**src/rtl/finger_pkg.sv**
```systemverilog
// Shared definitions for the finger judge: FSM encoding, finger count and
// the combo level at which a hit starts earning a bonus point.
// Optional feature macro: FINGER_COMBO_EN (combo counter and score bonus).
package finger_pkg;

  typedef enum logic [1:0] {
    IDLE = 2'd0,
    WAIT = 2'd1,
    HIT  = 2'd2,
    MISS = 2'd3
  } state_t;

  localparam int N_FINGERS      = 4;
  localparam int COMBO_BONUS_TH = 4;

  // Increment an 8-bit counter, sticking at all-ones.
  function automatic logic [7:0] sat_inc8(input logic [7:0] v);
    return (v == 8'hff) ? v : v + 8'd1;
  endfunction

endpackage

```
**src/rtl/finger_judge_if.sv**
```systemverilog
// Beat/verdict bus between the game sequencer (master) and the judge (slave).
// Handshake: pattern is sampled only in a cycle where pattern_vld=1; there is
// no back-pressure, each pattern_vld strobe is one beat. hit/miss are 1-cycle
// verdict pulses (never both), C and score hold their value between verdicts.
// Optional feature macro: FINGER_COMBO_EN (adds combo).
interface finger_judge_if #(
  parameter int SCORE_W = 8
);
  import finger_pkg::*;

  logic [N_FINGERS-1:0] pattern;
  logic                 pattern_vld;
  logic [SCORE_W-1:0]   score;
  logic                 C;
  logic                 hit;
  logic                 miss;
`ifdef FINGER_COMBO_EN
  logic [7:0]           combo;

  modport master (output pattern, pattern_vld, input score, C, hit, miss, combo);
  modport slave  (input pattern, pattern_vld, output score, C, hit, miss, combo);
`else
  modport master (output pattern, pattern_vld, input score, C, hit, miss);
  modport slave  (input pattern, pattern_vld, output score, C, hit, miss);
`endif

endinterface

```
**src/rtl/finger_judge_btn_debounce.sv**
```systemverilog
// One-bit button conditioner: 2-FF synchronizer followed by a stability
// counter. The level output follows the synced input only after it has
// disagreed for DEBOUNCE_CYCLES consecutive cycles.
module btn_debounce #(
  parameter int DEBOUNCE_CYCLES = 4
) (
  input  logic clk,
  input  logic res,
  input  logic btn,
  output logic db
);
  localparam int CW = (DEBOUNCE_CYCLES < 2) ? 1 : $clog2(DEBOUNCE_CYCLES);
  localparam logic [CW-1:0] CNT_LAST = CW'(DEBOUNCE_CYCLES - 1);

  logic          sync1, sync2;
  logic [CW-1:0] cnt;

  // Two-stage synchronizer for the asynchronous button.
  always_ff @(posedge clk or negedge res) begin
    if (!res) begin
      sync1 <= 1'b0;
      sync2 <= 1'b0;
    end else begin
      sync1 <= btn;
      sync2 <= sync1;
    end
  end

  // Count consecutive disagreeing cycles; any agreeing cycle restarts the count.
  always_ff @(posedge clk or negedge res) begin
    if (!res) begin
      cnt <= '0;
      db  <= 1'b0;
    end else if (sync2 != db) begin
      if (cnt == CNT_LAST) begin
        db  <= sync2;
        cnt <= '0;
      end else begin
        cnt <= cnt + 1'b1;
      end
    end else begin
      cnt <= '0;
    end
  end

endmodule

```
**src/rtl/finger_judge.sv**
```systemverilog
// Finger judge: debounces the four finger buttons, judges presses against
// the target pattern of each beat and keeps the running score and correct flag.
// Optional feature macro: FINGER_COMBO_EN (consecutive-hit combo, bonus point).
module finger_judge
  import finger_pkg::*;
#(
  parameter int DEBOUNCE_CYCLES = 4,
  parameter int HIT_WINDOW      = 16,
  parameter int SCORE_W         = 8
) (
  input  logic                 clk,
  input  logic                 res,
  input  logic                 clr,
  input  logic [N_FINGERS-1:0] btn,
  output logic [N_FINGERS-1:0] btn_db,
  output state_t               dbg_state,
  finger_judge_if.slave        bus
);
  localparam int WIN_W = $clog2(HIT_WINDOW);
  localparam logic [WIN_W-1:0] WIN_LOAD = WIN_W'(HIT_WINDOW - 1);

  state_t               state_q, state_d;
  logic [N_FINGERS-1:0] target_q, target_d;
  logic [N_FINGERS-1:0] acc_q, acc_d, acc_now;
  logic [WIN_W-1:0]     win_q, win_d;
  logic [N_FINGERS-1:0] btn_db_q, press;
  logic                 hit_d, miss_d;
  logic [SCORE_W-1:0]   score_q;
  logic [SCORE_W:0]     inc, sum;
  logic                 c_q, hit_q, miss_q;

  for (genvar i = 0; i < N_FINGERS; i++) begin : g_db
    btn_debounce #(.DEBOUNCE_CYCLES(DEBOUNCE_CYCLES)) u_db (
      .clk (clk),
      .res (res),
      .btn (btn[i]),
      .db  (btn_db[i])
    );
  end

  assign press = btn_db & ~btn_db_q;

  // Delayed debounced levels, used to find press (rising) edges.
  always_ff @(posedge clk or negedge res) begin
    if (!res) btn_db_q <= '0;
    else      btn_db_q <= btn_db;
  end

  // FSM state and beat context registers.
  always_ff @(posedge clk or negedge res) begin
    if (!res) begin
      state_q  <= IDLE;
      target_q <= '0;
      acc_q    <= '0;
      win_q    <= '0;
    end else begin
      state_q  <= state_d;
      target_q <= target_d;
      acc_q    <= acc_d;
      win_q    <= win_d;
    end
  end

  // Next state and verdict; a new pattern_vld always opens a fresh window.
  always_comb begin
    state_d  = state_q;
    target_d = target_q;
    acc_d    = acc_q;
    win_d    = win_q;
    hit_d    = 1'b0;
    miss_d   = 1'b0;
    acc_now  = acc_q | press;
    case (state_q)
      IDLE: ;
      WAIT: begin
        acc_d = acc_now;
        if (win_q != '0) win_d = win_q - 1'b1;
        if (bus.pattern_vld) begin
          miss_d = 1'b1;
        end else if ((acc_now & ~target_q) != '0) begin
          miss_d  = 1'b1;
          state_d = MISS;
        end else if (target_q != '0 && acc_now == target_q) begin
          hit_d   = 1'b1;
          state_d = HIT;
        end else if (win_q == '0) begin
          if (target_q == '0) begin
            hit_d   = 1'b1;
            state_d = HIT;
          end else begin
            miss_d  = 1'b1;
            state_d = MISS;
          end
        end
      end
      HIT, MISS: state_d = IDLE;
      default:   state_d = IDLE;
    endcase
    if (bus.pattern_vld) begin
      target_d = bus.pattern;
      acc_d    = '0;
      win_d    = WIN_LOAD;
      state_d  = WAIT;
    end
    if (clr) begin
      state_d = IDLE;
      acc_d   = '0;
      hit_d   = 1'b0;
      miss_d  = 1'b0;
    end
  end

`ifdef FINGER_COMBO_EN
  logic [7:0] combo_q;

  assign inc = (combo_q >= 8'(COMBO_BONUS_TH)) ? (SCORE_W+1)'(2) : (SCORE_W+1)'(1);

  // Consecutive-hit counter; any miss or clear breaks the run.
  always_ff @(posedge clk or negedge res) begin
    if (!res)                combo_q <= '0;
    else if (clr || miss_d)  combo_q <= '0;
    else if (hit_d)          combo_q <= sat_inc8(combo_q);
  end

  assign bus.combo = combo_q;
`else
  assign inc = (SCORE_W+1)'(1);
`endif

  assign sum = {1'b0, score_q} + inc;

  // Registered verdict outputs and saturating score.
  always_ff @(posedge clk or negedge res) begin
    if (!res) begin
      score_q <= '0;
      c_q     <= 1'b0;
      hit_q   <= 1'b0;
      miss_q  <= 1'b0;
    end else if (clr) begin
      score_q <= '0;
      c_q     <= 1'b0;
      hit_q   <= 1'b0;
      miss_q  <= 1'b0;
    end else begin
      hit_q  <= hit_d;
      miss_q <= miss_d;
      if (hit_d) begin
        c_q     <= 1'b1;
        score_q <= sum[SCORE_W] ? '1 : sum[SCORE_W-1:0];
      end else if (miss_d) begin
        c_q <= 1'b0;
      end
    end
  end

  assign bus.score = score_q;
  assign bus.C     = c_q;
  assign bus.hit   = hit_q;
  assign bus.miss  = miss_q;
  assign dbg_state = state_q;

endmodule

```
**src/flat_wrapper.sv**
```systemverilog
// flat-port wrapper written by rule: the top's interface ports become plain ports
module finger_judge_flat import finger_pkg::*;
#(
  parameter int DEBOUNCE_CYCLES = 4,
  parameter int HIT_WINDOW      = 16,
  parameter int SCORE_W         = 8
)
  (clk, res, clr, btn, btn_db, dbg_state, bus_pattern, bus_pattern_vld, bus_score, bus_C, bus_hit, bus_miss);
  finger_judge_if #(.SCORE_W(SCORE_W)) bus_i ();
  input  logic clk;
  input  logic res;
  input  logic clr;
  input  logic [N_FINGERS-1:0] btn;
  output logic [N_FINGERS-1:0] btn_db;
  output state_t dbg_state;
  input wire logic [$bits(bus_i.pattern)-1:0] bus_pattern;
  input wire logic [$bits(bus_i.pattern_vld)-1:0] bus_pattern_vld;
  output wire logic [$bits(bus_i.score)-1:0] bus_score;
  output wire logic [$bits(bus_i.C)-1:0] bus_C;
  output wire logic [$bits(bus_i.hit)-1:0] bus_hit;
  output wire logic [$bits(bus_i.miss)-1:0] bus_miss;
  assign bus_i.pattern = bus_pattern;
  assign bus_i.pattern_vld = bus_pattern_vld;
  assign bus_score = bus_i.score;
  assign bus_C = bus_i.C;
  assign bus_hit = bus_i.hit;
  assign bus_miss = bus_i.miss;
  finger_judge #(.DEBOUNCE_CYCLES(DEBOUNCE_CYCLES), .HIT_WINDOW(HIT_WINDOW), .SCORE_W(SCORE_W)) u_core (.clk(clk), .res(res), .clr(clr), .btn(btn), .btn_db(btn_db), .dbg_state(dbg_state), .bus(bus_i));
endmodule
```
**config.mk**
```make
export PLATFORM = asap7
export DESIGN_NAME = finger_judge_flat
export DESIGN_NICKNAME = d
export VERILOG_FILES = /design/src/rtl/finger_pkg.sv /design/src/rtl/finger_judge_if.sv /design/src/rtl/finger_judge_btn_debounce.sv /design/src/rtl/finger_judge.sv /design/src/flat_wrapper.sv
export SDC_FILE = /design/constraint.sdc
export NUM_CORES = 1
export LEC_CHECK = 0
export ABC_AREA = 1
export BUFFER_PORTS_ARGS = -buffer_cell BUFx2_ASAP7_75t_R
export CAP_MARGIN = 15
export CORE_MARGIN = 1.2
export CORE_UTILIZATION = 40
export CORNER = BC
export CTS_BUF_LIST = BUFx16f_ASAP7_75t_R
export CTS_CLUSTER_SIZE = 25
export DETAILED_ROUTE_END_ITERATION = 10
export GPL_TIMING_DRIVEN = 0
export PLACE_DENSITY = 0.58
export SETUP_SLACK_MARGIN = 10.0
export SLEW_MARGIN = 30
export SYNTH_ARGS = -nofsm -noshare
export SYNTH_HDL_FRONTEND = slang
export SYNTH_HIERARCHICAL = 1
export SYNTH_MINIMUM_KEEP_SIZE = 0
export SYNTH_SLANG_ARGS = --single-unit
```
**constraint.sdc**
```tcl
# times in ps, capacitances in fF
create_clock -name clk -period 300 [get_ports clk]
set_clock_uncertainty 15 [all_clocks]
set_input_delay 45 -clock clk [delete_from_list [all_inputs] [get_ports clk]]
set_output_delay 45 -clock clk [all_outputs]
set_load 2 [all_outputs]
```
==> impl_metrics.env, run 1 <==
export IMPL_outcome="finished clean"
export IMPL_asyncSetResetFlopFracSynth_pct=100.0
export IMPL_power_density_nw_per_um2=19150
export IMPL_ys_warn_count=37
export IMPL_cts_tree="done"
export IMPL_drc_errors=0
export IMPL_cp_required_ps=302
export IMPL_hp_start="btn[3]"
export IMPL_die_h_um=12.35
export IMPL_syn_inst=251
export IMPL_slew_headroom_pct=48.96
export IMPL_period_share_pct=83.23
export IMPL_root_buffer="BUFx16f"
export IMPL_fin_ws_ps=50.32
export IMPL_syn_area_sq_um=39.59
export IMPL_grt_usage_pct=4.690
export IMPL_final_setup_viol_count=0
export IMPL_clk_pin_slew_ps=11
export IMPL_first_pass_iters=4
export IMPL_cp_arrival_ps=252
export IMPL_cts_sinks=49
export IMPL_grt_pass1_vias=2041
export IMPL_tightestPinTransition_ps=163.3
export IMPL_synth_top_cell_area_share_pct=46.92
export IMPL_ios=29
export IMPL_finalMaxSlewViolations=0
export IMPL_fin_util_pct=49.65
export IMPL_die_area_sq_um=152.4
export IMPL_core_area_sq_um=96.05
export IMPL_crit_path_max_fanout=10
export IMPL_dr_wl_m4_um=28
export IMPL_postCtsSetupRepairBufs=0
export IMPL_drtIter0Drc=39
export IMPL_routed_wl_um=531
export IMPL_antenna_left=0
export IMPL_dr_wl_m3_um=269
export IMPL_drive_gt1_share_pct=29.64
export IMPL_rsz0062_at_grt="no"
export IMPL_pre_cts_ws_ps=53.10
export IMPL_port_buffers=27
export IMPL_wl_per_cell_um=1.308
export IMPL_hpwl_um=414.6
export IMPL_placed_area_sq_um=45.58
export IMPL_fin_area_sq_um=47.69
export IMPL_synth_common_cells="49 x DFFASRHQNx1, 35 x INVx1, 25 x NAND2x1"
export IMPL_ys_ff_latch=49
export IMPL_vias=2148
export IMPL_finalHoldViolations=0
export IMPL_routed_via_density=5.291
export IMPL_grt_max_degree=50
export IMPL_area_growth_pct=20.48
export IMPL_syn_avg_cell_area_sq_um=0.1577
export IMPL_rows=36
export IMPL_setup_tns_ps=0
export IMPL_leakage_nw=23.10
export IMPL_startpoint_type="flop"
export IMPL_min_delay_path_class="in -> reg"
export IMPL_ys_types=30
export IMPL_initial_core_util_pct=41.21
export IMPL_grt_pass1_wl_um=937
export IMPL_cts_buffers=5
export IMPL_cts_buffer_depth=2
export IMPL_total_power_mw=0.9132
export IMPL_maxCapViolations=0
export IMPL_htree_num_levels=2
export IMPL_yosysSeqAreaShare_pct=46.92
export IMPL_grt_overflow=0
export IMPL_m2_length_um=215
export IMPL_synthMostInstantiatedCell="DFFASRHQNx1"
export IMPL_fmax_ghz=4.005
export IMPL_synth_area_top_cells="DFFASRHQNx1 47%, NAND2x2 5.9%, NAND2x1 5.5%, OAI21x1 5.3%, NOR2x2 4.4%"
export IMPL_insertion_delay_ps=33
export IMPL_chipWidth_um=12.35
export IMPL_ir_drop_v=0.006341
export IMPL_gp_congestion=0.5347
export IMPL_crit_type="reg -> reg"
export IMPL_synth_top_area_cell="DFFASRHQNx1"
export IMPL_diodes=0
export IMPL_cp_startpoint="u_core/g_db[1].u_db/db"
export IMPL_end_kind="flop"
export IMPL_regToRegStartpoint="u_core/g_db[1].u_db/db"
export IMPL_min_period_ps=249.7
export IMPL_fin_nets=345
export IMPL_ys_flop_type="DFFASRHQNx1"
==> stage by stage <==
| step | std cells | hold WS (ps) |
|---|---|---|
| finish | 406 | 7.352 |
| global placement | 394 | 16.03 |
| floorplan | 295 | 13.10 |
| detailed placement | 394 | 16.33 |
| global route | 406 | 5.937 |
| CTS | 406 | 7.350 |
==> placed cells by master, fill, tap and decap left out, types with 2 or more instances in the layout <==
master / count
AND3x1: 4
INVx2: 6
NOR2x1: 15
XNOR2x1: 9
INVx3: 6
AND2x2: 2
NAND2x1: 25
AOI21x1: 9
TIEHIx1: 49
BUFx2: 33
INVx1: 35
NOR2x2: 12
AO21x1: 9
BUFx16f: 5
OAI21x1: 18
NAND3x1: 10
DFFASRHQNx1: 49
OA211x2: 3
NAND2x2: 16
XOR2x2: 7
==> cell type report <==
cell class / instances / area [sq um]
tap: 72 / 2.100
fill: 524 / 48.36
timing repair buffer: 31 / 2.260
tie: 49 / 2.143
sequential: 49 / 18.57
inverter: 46 / 2.289
clock buffer: 5 / 1.604
buffer: 3 / 0.2916
clock inverter: 3 / 0.2187
multi-input combinational: 148 / 18.21
==> worst paths after layout <==
| path | end | slack (ps) | cells after the start |
|---|---|---|---|
| min in group asynchronous | u_core/g_db[1].u_db/db | 28 | 1 |
| max in group asynchronous | u_core/win_q[0] | 206 | 1 |
| min reg2reg | u_core/g_db[3].u_db/sync2 | 16 | 1 |
| max | u_core/bus.score[6] | 50 | 12 |
| max reg2reg | u_core/bus.score[6] | 50 | 12 |
| min | u_core/g_db[3].u_db/sync1 | 7 | 2 |
==> critical path, cell delays in order, from the launching register on <==
cell and delay [ps]:
DFFASRHQNx1 51, INVx3 15, NAND2x2 9, NAND2x2 12
XOR2x2 25, NOR2x2 11, NAND2x2 8, OAI21x1 10
BUFx6f 20, INVx5 6, OAI21x1 25, NAND2x1 11
NAND2x1 11
==> cells by family (layout without fill, tap and decap cells) <==
kind of cell	after synthesis	after routing	synth area share (%)
DFF	49	49	46.92
other	5	49	0.5525
buffers and inverters	49	88	6.519
and+or+nand+nor	89	89	26.89
AOI/OAI and AO/OA	42	42	11.90
xor gates and xnor gates	17	17	7.219
==> report_power, final <==
| group | switching [mW] | internal (mW) | total, mW | leakage (nW) |
|---|---|---|---|---|
| clock | 0.0972 | 0.157 | 0.254 | 1.78 |
| combinational | 0.206 | 0.139 | 0.345 | 15.9 |
| sequential | 0.0604 | 0.254 | 0.314 | 5.43 |
==> repair_timing <==
action                     4_1_cts  5_1_grt
gates resized for setup          0        0
hold buffers                     4        0
setup endpoints to repair        0        0
hold endpoints to repair         4        0
==> layer usage <==
layer | global-route usage, % | part of all wire (%)
M2 | 10.53 | 40
M3 | 9.313 | 51
M4 | 1.660 | 5.3
M5 | 1.467 | 3.0
M6 | 0 | 0
M7 | 0 | 0
Power figures use the tool's default switching activity.
==> run 2: changes to the inputs <==
- ABC_AREA: 1 -> 0
- PLACE_DENSITY: 0.58 -> 0.61
- clock period: 300 -> 210 ps (I/O delays scaled with it)
==> run 2 against run 1 <==
Compared with the run above:
- highest routed layer unchanged
- the run now ends with setup timing unresolved
- sequential cell count is the same
- register-to-register slack lost 56 ps
- largest cell class unchanged
- routed wire length grew 9.0%
- combinational power grew 48%
- worst setup slack lost 56 ps
- global-route usage grew 0.63 points
- first-iteration DRC count grew 28%
- non-clock buffer count grew 25
- sequential share of layout area grew 2.0 points
- worst hold slack lost 3.7 ps
==> impl_metrics.env, run 2 <==
export IMPL_asyncSetResetFlopFracSynth_pct=100.0
export IMPL_fin_ws_ps=-5.825
export IMPL_leakage_nw=23.29
export IMPL_final_cells=390
export IMPL_cp_slowest_stage_delay_ps=45
export IMPL_violations="setup timing"
export IMPL_synthMostInstantiatedCell="DFFASRHQNx1"
export IMPL_gp_congestion=0.5383
export IMPL_wl_per_cell_um=1.485
export IMPL_syn_avg_cell_area_sq_um=0.1602
export IMPL_tightestPinTransition_ps=171.6
export IMPL_grt_pass1_wl_um=953
export IMPL_dp_cells=353
export IMPL_busiest_layer="M2"
export IMPL_pre_cts_ws_ps=-19.12
export IMPL_cts_buffers=5
export IMPL_area_growth_pct=31.09
export IMPL_p_sw_mw=0.4345
export IMPL_power_density_nw_per_um2=28950
export IMPL_p_clk_share_pct=27.0
export IMPL_finalMaxSlewViolations=0
export IMPL_grt_overflow=0
export IMPL_diodes=0
export IMPL_maxCapViolations=0
export IMPL_htree_num_levels=2
export IMPL_multi_input_area_sq_um=14.43
export IMPL_syn_area_sq_um=34.61
export IMPL_rsz0062_at_grt="yes"
export IMPL_crit_path_max_fanout=5
export IMPL_initial_core_util_pct=42.07
export IMPL_finalHoldViolations=0
export IMPL_cp_arrival_ps=219
export IMPL_insertion_delay_ps=32
export IMPL_synth_area_top_cells="DFFASRHQNx1 54%, INVx1 4.5%, XOR2x1 4.0%, AND2x4 3.4%, AO21x1 2.8%"
export IMPL_nFillCells=471
export IMPL_clk_pin_slew_ps=10
export IMPL_core_area_sq_um=82.27
export IMPL_cp_required_ps=213
export IMPL_period_share_pct=102.8
export IMPL_final_setup_viol_count=7
export IMPL_worstPathCellList="INVx2 -> NAND2x2 -> NAND3x1 -> AND5x2 -> AO22x2 -> BUFx6f -> AND4x2 -> OA21x2"
export IMPL_grt_max_degree=50
export IMPL_syn_inst=216
export IMPL_hpwl_um=404.1
export IMPL_critPathSlowestCell="DFFASRHQNx1"
export IMPL_end_kind="flop"
export IMPL_routed_via_density=5.756
export IMPL_synth_top_cell_area_share_pct=53.66
export IMPL_grt_usage_pct=5.318
export IMPL_ys_types=31
export IMPL_seqCellArea_sq_um=18.57
export IMPL_fin_nets=336
export IMPL_port_buffers=27
export IMPL_yosysSeqAreaShare_pct=53.66
export IMPL_synth_common_cells="49 x DFFASRHQNx1, 36 x INVx1, 11 x AO21x1, 11 x NAND2x1, 11 x NOR2x1"
export IMPL_cts_tree="done"
export IMPL_comb_power_share_pct=38.9
export IMPL_startpoint_type="flop"
export IMPL_grt_pass1_vias=2124
export IMPL_ios=29
export IMPL_crit_type="reg -> reg"
export IMPL_ir_drop_v=0.007301
export IMPL_p_seq_share_pct=34.1
export IMPL_grtUsagem2_pct=11.39
export IMPL_netSwitchingFraction_pct=33.08
export IMPL_rows=33
export IMPL_grtUsagem4_pct=1.463
export IMPL_cts_buffer_depth=2
export IMPL_synthAdderAreaFrac_pct=0
export IMPL_synth_comb_area_leader="simple AND/OR/NAND/NOR gates"
export IMPL_first_pass_iters=4
export IMPL_die_area_sq_um=136.9
export IMPL_vias=2245
export IMPL_drc_errors=0
export IMPL_min_delay_path_class="in -> reg"
export IMPL_slew_headroom_pct=46.36
export IMPL_root_buffer="BUFx16f"
export IMPL_antenna_left=0
export IMPL_ys_flop_type="DFFASRHQNx1"
export IMPL_drive_gt1_share_pct=36.42
export IMPL_fin_hold_ws_ps=3.651
export IMPL_final_cell_mix="49 x DFFASRHQNx1, 49 x TIEHIx1, 37 x BUFx2"
export IMPL_ys_ff_latch=49
export IMPL_p_int_mw=0.8792
export IMPL_chipWidth_um=11.70
export IMPL_drtIter0Drc=50
export IMPL_synth_top_area_cell="DFFASRHQNx1"
export IMPL_routed_wl_um=579
export IMPL_ys_warn_count=37
export IMPL_yosys_area_share_simple_pct=22.28
export IMPL_grtUsagem3_pct=11.27
export IMPL_fmax_ghz=4.633
export IMPL_min_period_ps=215.8
export IMPL_die_h_um=11.70
export IMPL_synth_xor_area_share_pct=4.507
export IMPL_outcome="finished, violations left"
export IMPL_synth_compound_area_share_pct=13.31
export IMPL_cts_sinks=49
run 2: changes by cell type in the layout (fill, tap and decap cells not counted), moves of 8 or more:
cell     change
XNOR2x1      -9
NAND2x2     -10
NAND2x1     -20
BUFx3       +18
AND2x4       +8
XOR2x1       +8
OAI21x1     -18
NOR2x2      -12
run 2: logic make-up (layout without fill, tap and decap cells):
group           after synthesis  count (layout)
buf+inv                      40             103
other cells                   5              49
simple gates                 73              74
compound gates               40              40
xor+xnor                      9               9
flops                        49              49
run 2: layout make-up:
| type | count | share of cell area (%) |
|---|---|---|
| flip-flops and latches | 49 | 40.94 |
| multi-input cells | 123 | 31.81 |
| repair buffers | 56 | 10.06 |
| tie cells | 49 | 4.724 |
| well taps | 66 | 4.242 |
| inverters | 37 | 3.760 |
| clock buffers | 5 | 3.535 |
| plain buffers | 3 | 0.6427 |
| clock inverters | 2 | 0.2892 |
run 2: path summary, 6_finish.rpt:
check	startpoint	to	slack, ps	depth (start not counted)
max	u_core/g_db[2].u_db/db	u_core/bus.score[7]	-6	8
min	clr	u_core/bus.score[0]	4	2
max reg2reg	u_core/g_db[2].u_db/db	u_core/bus.score[7]	-6	8
min reg2reg	u_core/g_db[0].u_db/sync1	u_core/g_db[0].u_db/sync2	16	1
max in group asynchronous	res	u_core/g_db[3].u_db/db	129	1
min in group asynchronous	res	u_core/win_q[2]	11	1
run 2: worst max-delay path, delay by kind of cell, from the launching register on:
| kind | cells | cell delay [ps] |
|---|---|---|
| AOI/OAI and AO/OA | 2 | 35 |
| buffers and inverters | 2 | 26 |
| DFF | 1 | 45 |
| and+or+nand+nor | 4 | 80 |
run 2: stage by stage:
stage | utilization [%] | TNS [ps] | total power [mW] | cell area (sq um)
2_1_floorplan | - | -61.73 | 0.8073 | 36.79
3_3_place_gp | 49.44 | -114.4 | 0.8644 | 40.68
3_5_place_dp | 49.44 | -121.9 | 0.8697 | 40.68
4_1_cts | 54.39 | -44.90 | 1.310 | 44.75
5_1_grt | 55.15 | -62.68 | 1.354 | 45.37
6_report | 55.15 | -20.44 | 1.314 | 45.37
run 2: repair_timing:
item | in CTS | in global routing
hold endpoints to repair | 4 | 0
hold buffers | 8 | 0
setup endpoints to repair | 12 | 12
pin swaps | 13 | 22
setup buffers | 15 | 5
cloned | 1 | 1
gates resized for setup | 5 | 5
run 2: metal layers:
metal | wire (um) | vias up
M7 | 0 | -
M6 | 0 | 0
M5 | 19 | 0
M4 | 32 | 20
M3 | 306 | 80
M2 | 220 | 1280
M1 | - | 865
run 2: power groups by stage:
stage / sequential (mW) / clock, mW / combinational (mW)
final: 0.448 / 0.354 / 0.511
after global routing: 0.454 / 0.366 / 0.534
after CTS: 0.449 / 0.358 / 0.503
after detailed placement: 0.462 / 0 / 0.407
after global placement: 0.461 / 0 / 0.404
after floorplan: 0.455 / 0 / 0.352
==> run 3: changes to the inputs <==
--- a/config.mk
+++ b/config.mk
@@ -9,6 +9,8 @@
 export BUFFER_PORTS_ARGS = -buffer_cell BUFx2_ASAP7_75t_R
 export CAP_MARGIN = 15
+export CELL_PAD_IN_SITES_DETAIL_PLACEMENT = 1
+export CELL_PAD_IN_SITES_GLOBAL_PLACEMENT = 2
 export CORE_MARGIN = 1.2
-export CORE_UTILIZATION = 40
+export CORE_UTILIZATION = 37
 export CORNER = BC
 export CTS_BUF_LIST = BUFx16f_ASAP7_75t_R
@@ -16,5 +18,5 @@
 export DETAILED_ROUTE_END_ITERATION = 10
 export GPL_TIMING_DRIVEN = 0
-export PLACE_DENSITY = 0.61
+export PLACE_DENSITY = 0.76
 export SETUP_SLACK_MARGIN = 10.0
 export SLEW_MARGIN = 30
@@ -24,2 +26,3 @@
 export SYNTH_MINIMUM_KEEP_SIZE = 0
 export SYNTH_SLANG_ARGS = --single-unit
+export TNS_END_PERCENT = 20
==> constraint.sdc (replaced) <==
# times in ps, capacitances in fF
create_clock -name clk -period 210 [get_ports clk]
set_clock_uncertainty 15 [all_clocks]
set_input_delay 42 -clock clk [delete_from_list [all_inputs] [get_ports clk]]
set_output_delay 42 -clock clk [all_outputs]
set_load 2 [all_outputs]
==> run 3 against run 2 <==
Compared with the run above:
- the run still ends with setup timing unresolved
- maximum frequency fell by 0.32%
- non-clock buffer count down 7
- utilization shrank 5.9 points
- cell count shrank 0.77%
- clock power up 1%
- sequential share of layout area increased by 0.60 points
- global-route usage is essentially flat
- count of clock-buffer cells in the layout did not move
- total power about the same
- highest routed layer unchanged
==> impl_metrics.env, run 3 (synthesis results as in run 2) <==
export IMPL_outcome="finished, violations left"
export IMPL_violations="setup timing"
export IMPL_leakage_nw=22.30
export IMPL_fin_util_pct=49.23
export IMPL_first_pass_iters=3
export IMPL_dr_wl_m3_um=324
export IMPL_total_power_mw=1.314
export IMPL_startpoint_type="flop"
export IMPL_ir_drop_v=0.008223
export IMPL_pre_cts_ws_ps=-23.96
export IMPL_setup_tns_ps=-25.15
export IMPL_antenna_left=0
export IMPL_critPathTopFamily="simple AND/OR/NAND/NOR gates"
export IMPL_die_h_um=12.07
export IMPL_worstPathCellList="INVx2 -> NAND2x2 -> AO21x2 -> AND5x2 -> AO22x2 -> BUFx6f -> AND4x2 -> OA21x2"
export IMPL_gp_congestion=0.5342
export IMPL_insertion_delay_ps=33
export IMPL_cp_required_ps=213
export IMPL_tightestPinTransition_ps=159.8
export IMPL_core_area_sq_um=90.83
export IMPL_area_growth_pct=29.19
export IMPL_crit_path_max_fanout=5
export IMPL_drc_errors=0
export IMPL_cts_buffers=5
export IMPL_cts_tree="done"
export IMPL_crit_type="reg -> reg"
export IMPL_rsz0062_at_grt="yes"
export IMPL_cts_buffer_depth=2
export IMPL_final_cell_mix="49 x DFFASRHQNx1, 49 x TIEHIx1, 33 x INVx1, 33 x BUFx2, 17 x BUFx3"
export IMPL_busiest_layer="M3"
export IMPL_diodes=0
export IMPL_maxCapViolations=0
export IMPL_grt_usage_pct=5.342
export IMPL_grtUsagem3_pct=11.78
export IMPL_cp_slowest_stage_delay_ps=45
export IMPL_nFillCells=587
export IMPL_grt_pass1_wl_um=1041
export IMPL_die_area_sq_um=145.7
export IMPL_fin_nets=328
export IMPL_multi_input_area_sq_um=14.29
export IMPL_rows=35
export IMPL_dr_wl_m4_um=29
export IMPL_port_buffers=27
export IMPL_critPathSlowestCell="DFFASRHQNx1"
export IMPL_routed_via_density=5.667
export IMPL_power_density_nw_per_um2=29380
export IMPL_routed_wl_um=601
export IMPL_fmax_ghz=4.619
export IMPL_cp_arrival_ps=220
export IMPL_grtUsagem2_pct=10.92
export IMPL_wl_per_cell_um=1.553
export IMPL_vias=2193
export IMPL_path_buf_inv=2
export IMPL_end_kind="flop"
export IMPL_grt_pass1_vias=2290
export IMPL_finalHoldViolations=0
export IMPL_final_setup_viol_count=8
export IMPL_hpwl_um=432.9
export IMPL_grt_max_degree=50
export IMPL_min_delay_path_class="in -> reg"
export IMPL_clk_pin_slew_ps=10
export IMPL_cts_sinks=49
export IMPL_drive_gt1_share_pct=34.38
export IMPL_chipWidth_um=12.07
export IMPL_period_share_pct=103.1
export IMPL_m2_length_um=227
export IMPL_final_cells=387
export IMPL_finalMaxSlewViolations=0
export IMPL_slew_headroom_pct=50.07
export IMPL_fin_ws_ps=-6.513
export IMPL_root_buffer="BUFx16f"
export IMPL_min_period_ps=216.5
export IMPL_grtUsagem4_pct=1.479
export IMPL_ios=29
export IMPL_seqCellArea_sq_um=18.57
export IMPL_htree_num_levels=2
export IMPL_grt_overflow=0
export IMPL_dp_cells=357
export IMPL_initial_core_util_pct=38.11
export IMPL_drtIter0Drc=56
[run 3: worst paths after layout]
check | from | to | slack, ps | cells past startpoint
min | btn[0] | u_core/g_db[0].u_db/sync1 | 5 | 2
min in group asynchronous | res | u_core/bus.hit | 27 | 1
min reg2reg | u_core/g_db[2].u_db/sync1 | u_core/g_db[2].u_db/sync2 | 15 | 1
max | u_core/g_db[2].u_db/db | u_core/bus.score[7] | -7 | 8
max in group asynchronous | res | u_core/g_db[3].u_db/db | 122 | 1
max reg2reg | u_core/g_db[2].u_db/db | u_core/bus.score[7] | -7 | 8
[run 3: layout make-up]
cell class	instances	area share (%)
sequential	49	41.54
multi-input combinational	122	31.95
timing repair buffer	49	8.706
tie	49	4.793
tap	70	4.565
inverter	37	3.815
clock buffer	5	3.587
buffer	3	0.6521
clock inverter	3	0.3913
[run 3: layer usage]
metal	vias up	share of wire, %
M1	850	-
M2	1255	38
M3	68	54
M4	20	4.8
M5	0	3.3
M6	0	0
M7	-	0
[run 3: what timing repair did]
action                                  CTS  global route
hold buffers                              4             0
hold endpoints to repair                  4             0
setup buffers                            14             3
pin swaps                                17            11
cloned                                    1             0
resized for setup                         7             4
endpoints found under the setup margin   12            12
[run 3: through the flow]
stage | hold WS, ps | instance area, sq um
after floorplan | 10.10 | 36.65
after global placement | 15.95 | 40.66
after detailed placement | 16.34 | 40.66
after CTS | 4.637 | 44.35
after global routing | 4.009 | 44.72
final | 5.038 | 44.72
[run 3: report_power, final]
group	leakage [nW]	total (mW)	switching (mW)	internal, mW
clock	1.73	0.359	0.137	0.222
combinational	15.1	0.507	0.225	0.282
sequential	5.51	0.448	0.0743	0.374
total	22.3	1.31	0.436	0.878
[run 3: worst reg2reg max path, stage by stage, from the launching register on]
cell and delay, ps:
DFFASRHQNx1 45, INVx2 11, NAND2x2 11, AO21x2 19
AND5x2 29, AO22x2 20, BUFx6f 14, AND4x2 24
OA21x2 15
